===== config.mk =====
export PLATFORM = ihp-sg13g2
export DESIGN_NAME = pipe_ctrl_flat
export DESIGN_NICKNAME = d
export VERILOG_FILES = /design/src/rtl/pipe_ctrl_if.sv /design/src/rtl/pipe_ctrl.sv /design/src/flat_wrapper.sv
export SDC_FILE = /design/constraint.sdc
export NUM_CORES = 1
export LEC_CHECK = 0
export BUFFER_PORTS_ARGS = -buffer_cell sg13g2_buf_2
export CORE_AREA = 22 22 85 88
export DETAILED_ROUTE_END_ITERATION = 16
export DIE_AREA = 0 0 107 110
export GPL_TIMING_DRIVEN = 1
export PLACE_DENSITY = 0.63
export SETUP_SLACK_MARGIN = 0.02
export SYNTH_ARGS = -nofsm -noshare
export SYNTH_HDL_FRONTEND = slang
export SYNTH_SLANG_ARGS = --single-unit

===== constraint.sdc =====
create_clock -name clk -period 1.1 [get_ports clk]
set_input_delay 0.33 -clock clk [delete_from_list [all_inputs] [get_ports clk]]
set_output_delay 0.33 -clock clk [all_outputs]
set_load 0.01 [all_outputs]

===== src/rtl/pipe_ctrl_if.sv =====
// Signal bundle between the control unit / datapath and the pipeline
// sequencing controller. The master side is the control unit and datapath.
// The slave side is pipe_ctrl.
interface pipe_ctrl_if;
  logic [1:0] branch_EX;
  logic       jump_EX;
  logic       zero_EX;
  logic [1:0] muldiv_EX;
  logic       hilo_read_EX;
  logic [4:0] rs_EX;
  logic [4:0] rt_EX;
  logic       uses_rt_EX;
  logic       regwrite_WB;
  logic [4:0] writeaddr_WB;

  logic [1:0] pc_src_EX;
  logic       flush_EX;
  logic       stall_FETCH;
  logic       valid_EX;
  logic       enhilo_EX;
  logic       hilo_busy;
  logic       fwd_a_EX;
  logic       fwd_b_EX;

  modport master (
    output branch_EX, jump_EX, zero_EX, muldiv_EX, hilo_read_EX,
           rs_EX, rt_EX, uses_rt_EX, regwrite_WB, writeaddr_WB,
    input  pc_src_EX, flush_EX, stall_FETCH, valid_EX, enhilo_EX,
           hilo_busy, fwd_a_EX, fwd_b_EX
  );

  modport slave (
    input  branch_EX, jump_EX, zero_EX, muldiv_EX, hilo_read_EX,
           rs_EX, rt_EX, uses_rt_EX, regwrite_WB, writeaddr_WB,
    output pc_src_EX, flush_EX, stall_FETCH, valid_EX, enhilo_EX,
           hilo_busy, fwd_a_EX, fwd_b_EX
  );
endinterface


===== src/rtl/pipe_ctrl.sv =====
// Pipeline sequencing controller for the FETCH / EX / WB MIPS pipeline.
// The block resolves branches and jumps into PC-select and flush commands.
// It schedules the multi-cycle multiply/divide unit and stalls fetch on
// hi/lo hazards. It also produces the WB-to-EX forwarding selects.
// MDU timing: the issue cycle counts as the first MDU cycle. The counter is
// loaded with N-1 at issue, and the last busy cycle is the one where it
// reads 1. As a result, enhilo_EX fires in cycle issue+N-1. N=1 completes
// in the issue cycle itself, so no busy window is opened.
module pipe_ctrl #(
  parameter int MULT_CYCLES = 4,
  parameter int DIV_CYCLES  = 32
) (
  input logic        clk,
  input logic        rst,
  pipe_ctrl_if.slave bus
);

  typedef enum logic [1:0] {
    RUN      = 2'd0,
    REDIRECT = 2'd1,
    MDU      = 2'd2
  } state_t;

  localparam logic [5:0] MULT_LOAD = 6'(MULT_CYCLES - 1);
  localparam logic [5:0] DIV_LOAD  = 6'(DIV_CYCLES - 1);

  state_t     state;
  state_t     state_next;
  logic [5:0] mdu_cnt;
  logic [5:0] cnt_next;
  logic       busy_q;
  logic       busy_next;
  logic       valid_q;

  logic       is_mul;
  logic       is_div;
  logic       ex_live;
  logic       hazard;
  logic       jmp;
  logic       br_taken;
  logic       redirect;
  logic       issue;
  logic [5:0] issue_load;
  logic       mdu_last;

  // Decode the EX instruction and resolve stall > redirect > normal priority;
  // the wrong-path instruction sitting in EX during REDIRECT is ignored
  always_comb begin
    is_mul     = (bus.muldiv_EX == 2'b01);
    is_div     = (bus.muldiv_EX == 2'b10);
    ex_live    = valid_q && (state != REDIRECT);
    hazard     = busy_q && ex_live && (bus.hilo_read_EX || is_mul || is_div);
    jmp        = ex_live && !hazard && bus.jump_EX;
    br_taken   = ex_live && !hazard &&
                 (((bus.branch_EX == 2'b01) && bus.zero_EX) ||
                  ((bus.branch_EX == 2'b10) && !bus.zero_EX));
    redirect   = jmp || br_taken;
    issue      = ex_live && !hazard && !busy_q && (is_mul || is_div);
    issue_load = is_div ? DIV_LOAD : MULT_LOAD;
    mdu_last   = busy_q && (mdu_cnt == 6'd1);
  end

  // Next MDU counter/busy and next sequencing state
  always_comb begin
    busy_next = busy_q;
    cnt_next  = mdu_cnt;
    if (issue && (issue_load != 6'd0)) begin
      busy_next = 1'b1;
      cnt_next  = issue_load;
    end else if (mdu_last) begin
      busy_next = 1'b0;
      cnt_next  = 6'd0;
    end else if (busy_q) begin
      cnt_next  = mdu_cnt - 6'd1;
    end

    if (redirect)
      state_next = REDIRECT;
    else if (busy_next)
      state_next = MDU;
    else
      state_next = RUN;
  end

  // Drive the EX-cycle commands toward the PC mux, EX register and WB gate
  always_comb begin
    if (jmp)
      bus.pc_src_EX = 2'b10;
    else if (br_taken)
      bus.pc_src_EX = 2'b01;
    else
      bus.pc_src_EX = 2'b00;
    bus.flush_EX    = (state == REDIRECT);
    bus.stall_FETCH = hazard;
    bus.valid_EX    = ex_live && !hazard;
    bus.enhilo_EX   = mdu_last || (issue && (issue_load == 6'd0));
    bus.hilo_busy   = busy_q;
    bus.fwd_a_EX    = bus.regwrite_WB && (bus.writeaddr_WB == bus.rs_EX) &&
                      (bus.rs_EX != 5'd0);
    bus.fwd_b_EX    = bus.regwrite_WB && (bus.writeaddr_WB == bus.rt_EX) &&
                      (bus.rt_EX != 5'd0) && bus.uses_rt_EX;
  end

  // Sequencing state, MDU counter and EX-valid register; reset aborts any MDU op
  always_ff @(posedge clk or negedge rst) begin
    if (!rst) begin
      state   <= RUN;
      mdu_cnt <= 6'd0;
      busy_q  <= 1'b0;
      valid_q <= 1'b0;
    end else begin
      state   <= state_next;
      mdu_cnt <= cnt_next;
      busy_q  <= busy_next;
      valid_q <= (state != REDIRECT);
    end
  end

endmodule


===== src/flat_wrapper.sv =====
// flat-port wrapper written by rule: the top's interface ports become plain ports
module pipe_ctrl_flat 
#(
  parameter int MULT_CYCLES = 4,
  parameter int DIV_CYCLES  = 32
)
  (clk, rst, bus_branch_EX, bus_jump_EX, bus_zero_EX, bus_muldiv_EX, bus_hilo_read_EX, bus_rs_EX, bus_rt_EX, bus_uses_rt_EX, bus_regwrite_WB, bus_writeaddr_WB, bus_pc_src_EX, bus_flush_EX, bus_stall_FETCH, bus_valid_EX, bus_enhilo_EX, bus_hilo_busy, bus_fwd_a_EX, bus_fwd_b_EX);
  pipe_ctrl_if bus_i ();
  input logic clk;
  input logic rst;
  input wire logic [$bits(bus_i.branch_EX)-1:0] bus_branch_EX;
  input wire logic [$bits(bus_i.jump_EX)-1:0] bus_jump_EX;
  input wire logic [$bits(bus_i.zero_EX)-1:0] bus_zero_EX;
  input wire logic [$bits(bus_i.muldiv_EX)-1:0] bus_muldiv_EX;
  input wire logic [$bits(bus_i.hilo_read_EX)-1:0] bus_hilo_read_EX;
  input wire logic [$bits(bus_i.rs_EX)-1:0] bus_rs_EX;
  input wire logic [$bits(bus_i.rt_EX)-1:0] bus_rt_EX;
  input wire logic [$bits(bus_i.uses_rt_EX)-1:0] bus_uses_rt_EX;
  input wire logic [$bits(bus_i.regwrite_WB)-1:0] bus_regwrite_WB;
  input wire logic [$bits(bus_i.writeaddr_WB)-1:0] bus_writeaddr_WB;
  output wire logic [$bits(bus_i.pc_src_EX)-1:0] bus_pc_src_EX;
  output wire logic [$bits(bus_i.flush_EX)-1:0] bus_flush_EX;
  output wire logic [$bits(bus_i.stall_FETCH)-1:0] bus_stall_FETCH;
  output wire logic [$bits(bus_i.valid_EX)-1:0] bus_valid_EX;
  output wire logic [$bits(bus_i.enhilo_EX)-1:0] bus_enhilo_EX;
  output wire logic [$bits(bus_i.hilo_busy)-1:0] bus_hilo_busy;
  output wire logic [$bits(bus_i.fwd_a_EX)-1:0] bus_fwd_a_EX;
  output wire logic [$bits(bus_i.fwd_b_EX)-1:0] bus_fwd_b_EX;
  assign bus_i.branch_EX = bus_branch_EX;
  assign bus_i.jump_EX = bus_jump_EX;
  assign bus_i.zero_EX = bus_zero_EX;
  assign bus_i.muldiv_EX = bus_muldiv_EX;
  assign bus_i.hilo_read_EX = bus_hilo_read_EX;
  assign bus_i.rs_EX = bus_rs_EX;
  assign bus_i.rt_EX = bus_rt_EX;
  assign bus_i.uses_rt_EX = bus_uses_rt_EX;
  assign bus_i.regwrite_WB = bus_regwrite_WB;
  assign bus_i.writeaddr_WB = bus_writeaddr_WB;
  assign bus_pc_src_EX = bus_i.pc_src_EX;
  assign bus_flush_EX = bus_i.flush_EX;
  assign bus_stall_FETCH = bus_i.stall_FETCH;
  assign bus_valid_EX = bus_i.valid_EX;
  assign bus_enhilo_EX = bus_i.enhilo_EX;
  assign bus_hilo_busy = bus_i.hilo_busy;
  assign bus_fwd_a_EX = bus_i.fwd_a_EX;
  assign bus_fwd_b_EX = bus_i.fwd_b_EX;
  pipe_ctrl #(.MULT_CYCLES(MULT_CYCLES), .DIV_CYCLES(DIV_CYCLES)) u_core (.clk(clk), .rst(rst), .bus(bus_i));
endmodule

==> results of run 1 <==
cell type report:
class,instances,area [sq um]
inverters,5,29.0
flip-flops and latches,10,494
clock buffers,3,27.2
repair buffers,54,675
fillers,249,2060
multi-input cells,65,757
flip-flops by register name (all words and copies together), names as in the netlist:
register,count
u_core.state,2
u_core.mdu_cnt,6
u_core.valid_q,1
u_core.bus.hilo_busy,1
logic make-up after synthesis:
| group | synth area share (%) |
|---|---|
| AND/OR/NAND/NOR | 26.1 |
| flip-flops | 39.4 |
| buffers and inverters | 3.36 |
| XOR/XNOR | 14.0 |
| AO/OA/AOI/OAI | 14.2 |
| multiplexers | 2.92 |
layer usage:
metal / wire length [microns] / global-route usage (%)
Metal2: 1660 / 9.84
Metal3: 1500 / 6.43
Metal4: 33 / 0
Metal5: 0 / 0
cells in the final DEF, fill, tap and decap left out, drive strengths merged, types with 3 or more instances in the layout:
cell type	synthesis	layout
and2	4	4
xnor2	6	6
inv	5	5
buf	2	57
a21oi	7	7
nor2	6	6
a22oi	4	4
nand3	3	3
o21ai	4	4
nand2b	5	5
nor3	6	6
xor2	6	6
dfrbpq	10	10
power groups by stage:
| stage | clock [mW] | combinational (mW) | sequential (mW) |
|---|---|---|---|
| 3_3_place_gp | 0 | 0.425 | 0.760 |
| 2_1_floorplan | 0 | 0.289 | 0.759 |
| 5_1_grt | 0.143 | 0.585 | 0.759 |
| 4_1_cts | 0.129 | 0.525 | 0.744 |
| 3_5_place_dp | 0 | 0.439 | 0.766 |
| 6_report | 0.124 | 0.533 | 0.749 |
critical path, stage by stage:
cell     delay, ns
buf_16        0.06
xor2_1        0.10
or2_1         0.15
a21oi_2       0.09
and2_1        0.10
buf_2         0.08
how the worst max path moves through the flow:
stage	startpoint	endpoint	slack [ns]	depth (start not counted)
after floorplan	bus_muldiv_EX[1]	bus_pc_src_EX[1]	-0.08	5
after global placement	bus_muldiv_EX[1]	bus_pc_src_EX[0]	-0.14	6
after detailed placement	bus_muldiv_EX[1]	bus_pc_src_EX[1]	-0.16	6
after CTS	bus_muldiv_EX[0]	bus_pc_src_EX[1]	-0.14	6
after global routing	bus_muldiv_EX[0]	bus_pc_src_EX[1]	-0.18	6
final	bus_muldiv_EX[0]	bus_pc_src_EX[1]	-0.14	6
through the flow:
step / std cells / setup TNS [ns] / worst slack (ns) / hold WS (ns)
after global routing: 137 / -0.937 / -0.176 / 0.367
final: 137 / -0.678 / -0.145 / 0.341
after CTS: 136 / -0.610 / -0.139 / 0.345
after detailed placement: 127 / -0.740 / -0.161 / 0.315
after floorplan: 82 / -0.117 / -0.0840 / 0.275
after global placement: 127 / -0.660 / -0.137 / 0.310
repair_timing:
action,CTS,global route
hold buffers,0,0
setup buffers,6,2
resized for setup,20,4
cloned,0,0
pin swaps,14,10
setup endpoints to repair,7,8
==> results.sh, run 1 <==
export IMPL_core_sq_mm=0.00404
export IMPL_worstMarginPinSlew_ns=0.208
export IMPL_fmax_mhz=803
export IMPL_syn_num_nets=108
export IMPL_cap_violations=0
export IMPL_min_from="u_core.state[0]"
export IMPL_overflow=0
export IMPL_synth_most_common_cell="dfrbpq_1"
export IMPL_cts_tree="done"
export IMPL_htreeDepth=1
export IMPL_grt_pass1_wl_microns=5030
export IMPL_finalWirelength_microns=3190
export IMPL_synth_largest_area_cell="dfrbpq_1"
export IMPL_grt_max_degree=9
export IMPL_die_area_sq_mm=0.0118
export IMPL_critPathKind="in2out"
export IMPL_end_kind="output pin"
export IMPL_numPortBuffers=34
export IMPL_vdd_drop_max_mv=5.28
export IMPL_grt_pass1_vias=794
export IMPL_period_minus_slack_ns=1.24
export IMPL_drive_gt1_share_pct=38.0
export IMPL_vias=740
export IMPL_ant_nets=0
export IMPL_worstReg2RegStart="u_core.mdu_cnt[3]"
export IMPL_crit_required_ns=0.77
export IMPL_antenna_found_initial=0
export IMPL_clockBufferDepth=2
export IMPL_leakage_nw=144
export IMPL_die_width_microns=107
export IMPL_avgSynthCellArea_sq_um=15.2
export IMPL_dieHeight_microns=110
export IMPL_comb_power_share_pct=37.9
export IMPL_num_io_pins=35
export IMPL_cp_start_kind="primary input"
export IMPL_report_final_slew_viol_count=0
export IMPL_violations="negative setup slack"
export IMPL_drtIter0Drc=42
export IMPL_diodes=0
export IMPL_dp_hpwl_microns=2560
export IMPL_seqPwrFrac_pct=53.3
export IMPL_synth_seq_cells=10
export IMPL_yosysWarnings=1
export IMPL_synthCells=82
export IMPL_slew_headroom_pct=91.7
export IMPL_clkPwrFrac_pct=8.9
export IMPL_gp_congestion=0.573
export IMPL_synth_area_top_cells="dfrbpq_1, xnor2_1, xor2_1"
export IMPL_hold_depth=1
export IMPL_synth_top_area_share_pct=39.4
export IMPL_rr_worst_depth=5
export IMPL_power_switching_uw=373
export IMPL_fin_skew_ns=0.00268
export IMPL_dpl_instance_area_sq_mm=0.00164
export IMPL_finalInstanceArea_sq_mm=0.00198
export IMPL_fp_row_count=17
export IMPL_clk_latency_ns=0.16
export IMPL_path_clk_slew_ns=0.06
export IMPL_area_growth_pct=59.4
export IMPL_synth_cell_types=26
export IMPL_ys_flop_type="dfrbpq_1"
export IMPL_nWellTaps=0
export IMPL_r2r_end="u_core.mdu_cnt[5]"
export IMPL_status="finished, violations left"
export IMPL_finalHoldViolations=0
export IMPL_fin_crit_sh_pct=113
export IMPL_dr_pass1_iters=4
export IMPL_clock_sinks=10
export IMPL_setup_viol=6
export IMPL_rsz0062_at_grt="true"
export IMPL_post_route_drc_count=0
export IMPL_path_max_fanout=3
export IMPL_netlist_area_sq_mm=0.00124
export IMPL_cts_root_buffer="buf_2"
export IMPL_critical_path_arrival_ns=0.91
export IMPL_drv_fanout=0
export IMPL_final_util_pct=49.0
export IMPL_fin_nets=165
export IMPL_yosysSeqAreaShare_pct=39.4
export IMPL_rrSetupSlack_ns=0.14
export IMPL_cts_buffers=3
export IMPL_post_drt_wl_per_cell_microns=23.3
export IMPL_layout_setup_ws_ns=-0.145
export IMPL_p_sw_share_pct=26.6
export IMPL_powerDensity_mw_per_mm2=710
export IMPL_initial_core_util_pct=30.8
export IMPL_vias_per_cell=5.40
export IMPL_hold_end="u_core.valid_q"
export IMPL_grt_usage_pct=3.98
export IMPL_finalPower_mw=1.41
export IMPL_p_int_mw=1.03
export IMPL_hold_class="reg2reg"
(Power assumes the default switching activity.)
==> run 2, diff against run 1 <==
--- a/config.mk
+++ b/config.mk
@@ -6,9 +6,9 @@
 export NUM_CORES = 1
 export LEC_CHECK = 0
 export BUFFER_PORTS_ARGS = -buffer_cell sg13g2_buf_2
-export CORE_AREA = 22 22 85 88
+export CORE_AREA = 24 24 87 90
 export DETAILED_ROUTE_END_ITERATION = 16
-export DIE_AREA = 0 0 107 110
+export DIE_AREA = 0 0 111 114
 export GPL_TIMING_DRIVEN = 1
 export PLACE_DENSITY = 0.63
 export SETUP_SLACK_MARGIN = 0.02
==> constraint.sdc (replaced) <==
create_clock -name clk -period 1.13 [get_ports clk]
set_input_delay 0.339 -clock clk [delete_from_list [all_inputs] [get_ports clk]]
set_output_delay 0.339 -clock clk [all_outputs]
set_load 0.01 [all_outputs]
==> results.sh, run 2 (same netlist as run 1, synthesis figures left out) <==
export IMPL_gp_congestion=0.532
export IMPL_finalPower_mw=1.41
export IMPL_vdd_drop_max_mv=2.79
export IMPL_drive_gt1_share_pct=38.8
export IMPL_period_minus_slack_ns=1.26
export IMPL_end_kind="output pin"
export IMPL_diodes=0
export IMPL_power_switching_uw=394
export IMPL_clk_latency_ns=0.16
export IMPL_nWellTaps=0
export IMPL_overflow=0
export IMPL_p_int_mw=1.01
export IMPL_worstMarginPinSlew_ns=0.228
export IMPL_crit_buf_inv=2
export IMPL_leakage_nw=131
export IMPL_fp_row_count=16
export IMPL_cp_top_family="simple AND/OR/NAND/NOR gates"
export IMPL_setup_viol=6
export IMPL_powerDensity_mw_per_mm2=705
export IMPL_cp_start_kind="primary input"
export IMPL_layout_commonest_cell="buf_2"
export IMPL_drtIter0Drc=69
export IMPL_grt_pass1_vias=731
export IMPL_grt_usage_pct=3.98
export IMPL_cap_violations=0
export IMPL_largest_register="u_core.mdu_cnt"
export IMPL_grt_pass1_wl_microns=5230
export IMPL_grt_max_degree=9
export IMPL_num_io_pins=35
export IMPL_area_growth_pct=60.4
export IMPL_post_drt_wl_per_cell_microns=27.3
export IMPL_final_cell_mix="buf_2, buf_1, dfrbpq_1"
export IMPL_dieHeight_microns=114
export IMPL_die_width_microns=111
export IMPL_numPortBuffers=34
export IMPL_htreeDepth=1
export IMPL_cts_buffers=3
export IMPL_comb_power_share_pct=38.9
export IMPL_top_regs="u_core.mdu_cnt (6), u_core.state (2)"
export IMPL_finalHoldViolations=0
export IMPL_largest_register_ffs=6
export IMPL_layout_setup_ws_ns=-0.130
export IMPL_ant_nets=0
export IMPL_cts_root_buffer="buf_2"
export IMPL_core_sq_mm=0.00380
export IMPL_fin_crit_sh_pct=111
export IMPL_vias=763
export IMPL_crit_required_ns=0.79
export IMPL_path_max_fanout=3
export IMPL_cts_tree="done"
export IMPL_clock_sinks=10
export IMPL_clkPwrFrac_pct=8.7
export IMPL_cpMaxStageDelayCell="or2_1"
export IMPL_critPathKind="in2out"
export IMPL_initial_core_util_pct=32.7
export IMPL_final_util_pct=52.4
export IMPL_fin_nets=162
export IMPL_hold_class="reg2reg"
export IMPL_path_cells="buf_16 > xor2_1 > or2_1 > a21oi_2 > and2_1 > buf_2"
export IMPL_finalWirelength_microns=3660
export IMPL_slowest_delay_ns=0.12
export IMPL_vias_per_cell=5.69
export IMPL_critical_path_arrival_ns=0.92
export IMPL_die_area_sq_mm=0.0127
export IMPL_rsz0062_at_grt="true"
export IMPL_status="finished, violations left"
export IMPL_post_route_drc_count=0
export IMPL_preCtsSetupSlack_ns=-0.138
export IMPL_fmax_mhz=794
export IMPL_seqPwrFrac_pct=52.4
export IMPL_dp_hpwl_microns=2730
export IMPL_drv_fanout=0
export IMPL_p_sw_share_pct=28.1
export IMPL_clockBufferDepth=2
export IMPL_violations="negative setup slack"
export IMPL_report_final_slew_viol_count=0
export IMPL_fin_skew_ns=0.00172
export IMPL_hold_buffers=0
export IMPL_antenna_found_initial=0
export IMPL_path_clk_slew_ns=0.05
export IMPL_slew_headroom_pct=90.9
export IMPL_dr_pass1_iters=4
run 2: cell count changes in the layout (fill, tap and decap cells not counted), sizes merged:
cell  delta
buf      -3
run 2: through the flow:
step                      area (sq um)  cells  TNS [ns]  hold WS [ns]
after global routing              1990    134    -0.894         0.353
after detailed placement          1620    124    -0.639         0.311
after CTS                         1900    131    -0.560         0.327
final                             1990    134    -0.600         0.334
after floorplan                   1250     82   -0.0927         0.275
after global placement            1620    124    -0.570         0.310
run 2: layout make-up:
class / instances / area (sq um)
multi-input cells: 65 / 753
repair buffers: 51 / 691
inverters: 5 / 27.2
flip-flops and latches: 10 / 495
clock buffers: 3 / 27.2
fillers: 214 / 1810
run 2: worst paths after layout:
| check | startpoint | depth (start not counted) | to | slack (ns) |
|---|---|---|---|---|
| max | bus_muldiv_EX[1] | 6 | bus_pc_src_EX[1] | -0.13 |
| min | u_core.state[0] | 1 | u_core.valid_q | 0.33 |
| max reg2reg | u_core.state[1] | 5 | u_core.mdu_cnt[4] | 0.21 |
| min reg2reg | u_core.state[0] | 1 | u_core.valid_q | 0.33 |
| max in group asynchronous | rst | 2 | u_core.valid_q | 0.53 |
| min in group asynchronous | rst | 1 | u_core.mdu_cnt[1] | 0.41 |
run 2: routing by layer:
layer | GRT usage, % | routed length [microns]
Metal5 | 0 | 0
Metal4 | 0 | 118
Metal3 | 6.02 | 1550
Metal2 | 10.5 | 1980
run 2: repair_timing:
item	CTS	global route
setup endpoints to repair	7	7
setup buffers	4	3
resized for setup	17	8
pin swaps	15	6
run 2: power groups by stage:
stage          logic [mW]  clock network [mW]  registers (mW)
6_report            0.547               0.122           0.736
3_3_place_gp        0.398                   0           0.751
5_1_grt             0.592               0.138           0.748
3_5_place_dp        0.424                   0           0.754
4_1_cts             0.463               0.126           0.760
2_1_floorplan       0.282                   0           0.738
==> run 3, diff against run 2 <==
==> constraint.sdc (replaced) <==
create_clock -name clk -period 1.13 [get_ports clk]
set_input_delay 0.339 -clock clk [delete_from_list [all_inputs] [get_ports clk]]
set_output_delay 0.339 -clock clk [all_outputs]
set_load 0.005 [all_outputs]
==> results.sh, run 3 (same netlist as run 1, synthesis figures left out) <==
export IMPL_status="finished, violations left"
export IMPL_violations="negative setup slack"
export IMPL_cts_root_buffer="buf_2"
export IMPL_grt_max_degree=9
export IMPL_period_minus_slack_ns=1.24
export IMPL_nWellTaps=0
export IMPL_report_final_slew_viol_count=0
export IMPL_power_switching_uw=381
export IMPL_clockBufferDepth=2
export IMPL_clock_sinks=10
export IMPL_core_sq_mm=0.00380
export IMPL_comb_power_share_pct=38.4
export IMPL_dp_hpwl_microns=2830
export IMPL_preCtsSetupSlack_ns=-0.161
export IMPL_hold_depth=1
export IMPL_slew_headroom_pct=90.6
export IMPL_slowest_delay_ns=0.13
export IMPL_finalInstanceArea_sq_mm=0.00199
export IMPL_layout_setup_ws_ns=-0.112
export IMPL_end_kind="output pin"
export IMPL_drtIter0Drc=43
export IMPL_top_layer="Metal4"
export IMPL_dieHeight_microns=114
export IMPL_p_int_mw=1.02
export IMPL_finalHoldViolations=0
export IMPL_clkPwrFrac_pct=8.6
export IMPL_numPortBuffers=34
export IMPL_rrSetupSlack_ns=0.17
export IMPL_cpMaxStageDelayCell="and3_1"
export IMPL_hold_buffers=0
export IMPL_layout_commonest_cell="buf_2"
export IMPL_area_growth_pct=60.1
export IMPL_dp_cells=124
export IMPL_finalWirelength_microns=3510
export IMPL_vdd_drop_max_mv=4.42
export IMPL_largest_register_ffs=6
export IMPL_rsz0062_at_grt="true"
export IMPL_htreeDepth=1
export IMPL_fin_nets=169
export IMPL_num_io_pins=35
export IMPL_cts_tree="done"
export IMPL_die_width_microns=111
export IMPL_top_regs="u_core.mdu_cnt (6), u_core.state (2)"
export IMPL_drive_gt1_share_pct=34.8
export IMPL_grt_pass1_vias=803
export IMPL_route_metal3_wl_microns=1560
export IMPL_crit_required_ns=0.79
export IMPL_grt_pass1_wl_microns=5380
export IMPL_cp_start_kind="primary input"
export IMPL_fin_crit_sh_pct=110
export IMPL_metal4_length_microns=28
export IMPL_antenna_found_initial=0
export IMPL_fmax_mhz=805
export IMPL_r2r_end="u_core.mdu_cnt[5]"
export IMPL_die_area_sq_mm=0.0127
export IMPL_setup_viol=6
export IMPL_overflow=0
export IMPL_rr_worst_depth=5
export IMPL_powerDensity_mw_per_mm2=706
export IMPL_grt_usage_pct=4.01
export IMPL_clk_latency_ns=0.16
export IMPL_worstReg2RegStart="u_core.mdu_cnt[2]"
export IMPL_diodes=0
export IMPL_critical_path_arrival_ns=0.90
export IMPL_vias=755
export IMPL_p_sw_share_pct=27.1
export IMPL_seqPwrFrac_pct=53.0
export IMPL_cts_buffers=3
export IMPL_post_drt_wl_per_cell_microns=24.9
export IMPL_path_clk_slew_ns=0.05
export IMPL_cap_violations=0
export IMPL_finalPower_mw=1.41
export IMPL_vias_per_cell=5.35
export IMPL_initial_core_util_pct=32.7
export IMPL_worstMarginPinSlew_ns=0.237
export IMPL_fp_row_count=16
export IMPL_post_route_drc_count=0
export IMPL_dr_pass1_iters=4
export IMPL_final_cell_mix="buf_2, buf_1, dfrbpq_1"
export IMPL_stdcell_count=141
export IMPL_gp_congestion=0.572
export IMPL_drv_fanout=0
export IMPL_hold_class="reg2reg"
export IMPL_min_from="u_core.state[0]"
export IMPL_hold_end="u_core.valid_q"
export IMPL_metal2_length_microns=1920
export IMPL_largest_register="u_core.mdu_cnt"
export IMPL_critPathKind="in2out"
export IMPL_dpl_instance_area_sq_mm=0.00161
export IMPL_fin_skew_ns=0.00138
export IMPL_leakage_nw=127
export IMPL_ant_nets=0
export IMPL_path_cells="buf_16 > xor2_1 > or2_1 > buf_1 > and3_1 > buf_2"
export IMPL_path_max_fanout=2
run 3: critical path, delay by kind of cell:
kind	cells	cell delay (ns)
XOR/XNOR	1	0.11
buffers and inverters	3	0.21
AND/OR/NAND/NOR	2	0.24
run 3: what timing repair did:
item | 4_1_cts | 5_1_grt
endpoints found under the setup margin | 7 | 8
setup buffers | 4 | 11
gates resized for setup | 15 | 5
pin swaps | 9 | 17
run 3: metal layers:
| layer | up-vias | global-route usage (%) |
|---|---|---|
| Metal4 | 0 | 0 |
| Metal1 | 414 | - |
| Metal5 | - | 0 |
| Metal3 | 6 | 6.39 |
| Metal2 | 335 | 10.1 |
run 3: power by group through the flow:
stage,Sequential [mW],Combinational [mW],Clock (mW)
floorplan,0.737,0.274,0
global placement,0.751,0.389,0
detailed placement,0.758,0.409,0
CTS,0.762,0.442,0.122
global route,0.760,0.597,0.138
finish,0.745,0.540,0.121
run 3: worst max path at each step:
stage,cells past startpoint,to,slack [ns],startpoint
floorplan,5,bus_pc_src_EX[1],-0.04,bus_muldiv_EX[1]
detailed placement,6,bus_fwd_a_EX,-0.16,bus_writeaddr_WB[2]
global placement,6,bus_fwd_a_EX,-0.13,bus_writeaddr_WB[2]
finish,6,bus_stall_FETCH,-0.11,bus_muldiv_EX[0]
global route,6,bus_pc_src_EX[0],-0.17,bus_muldiv_EX[1]
CTS,6,bus_pc_src_EX[0],-0.12,bus_muldiv_EX[0]
run 3: layout make-up:
type                       instances  area (sq um)
timing repair buffer              58           695
inverter                           5          27.2
clock buffer                       3          27.2
sequential                        10           495
fill                             231          1810
multi-input combinational         65           746
run 3: stage by stage:
step	utilization [%]	TNS [ns]	hold slack, ns
final	52.3	-0.506	0.329
after global routing	52.3	-0.811	0.357
after CTS	48.2	-0.513	0.331
after detailed placement	42.5	-0.758	0.308
after global placement	42.5	-0.621	0.302
after floorplan	-	-0.0356	0.275
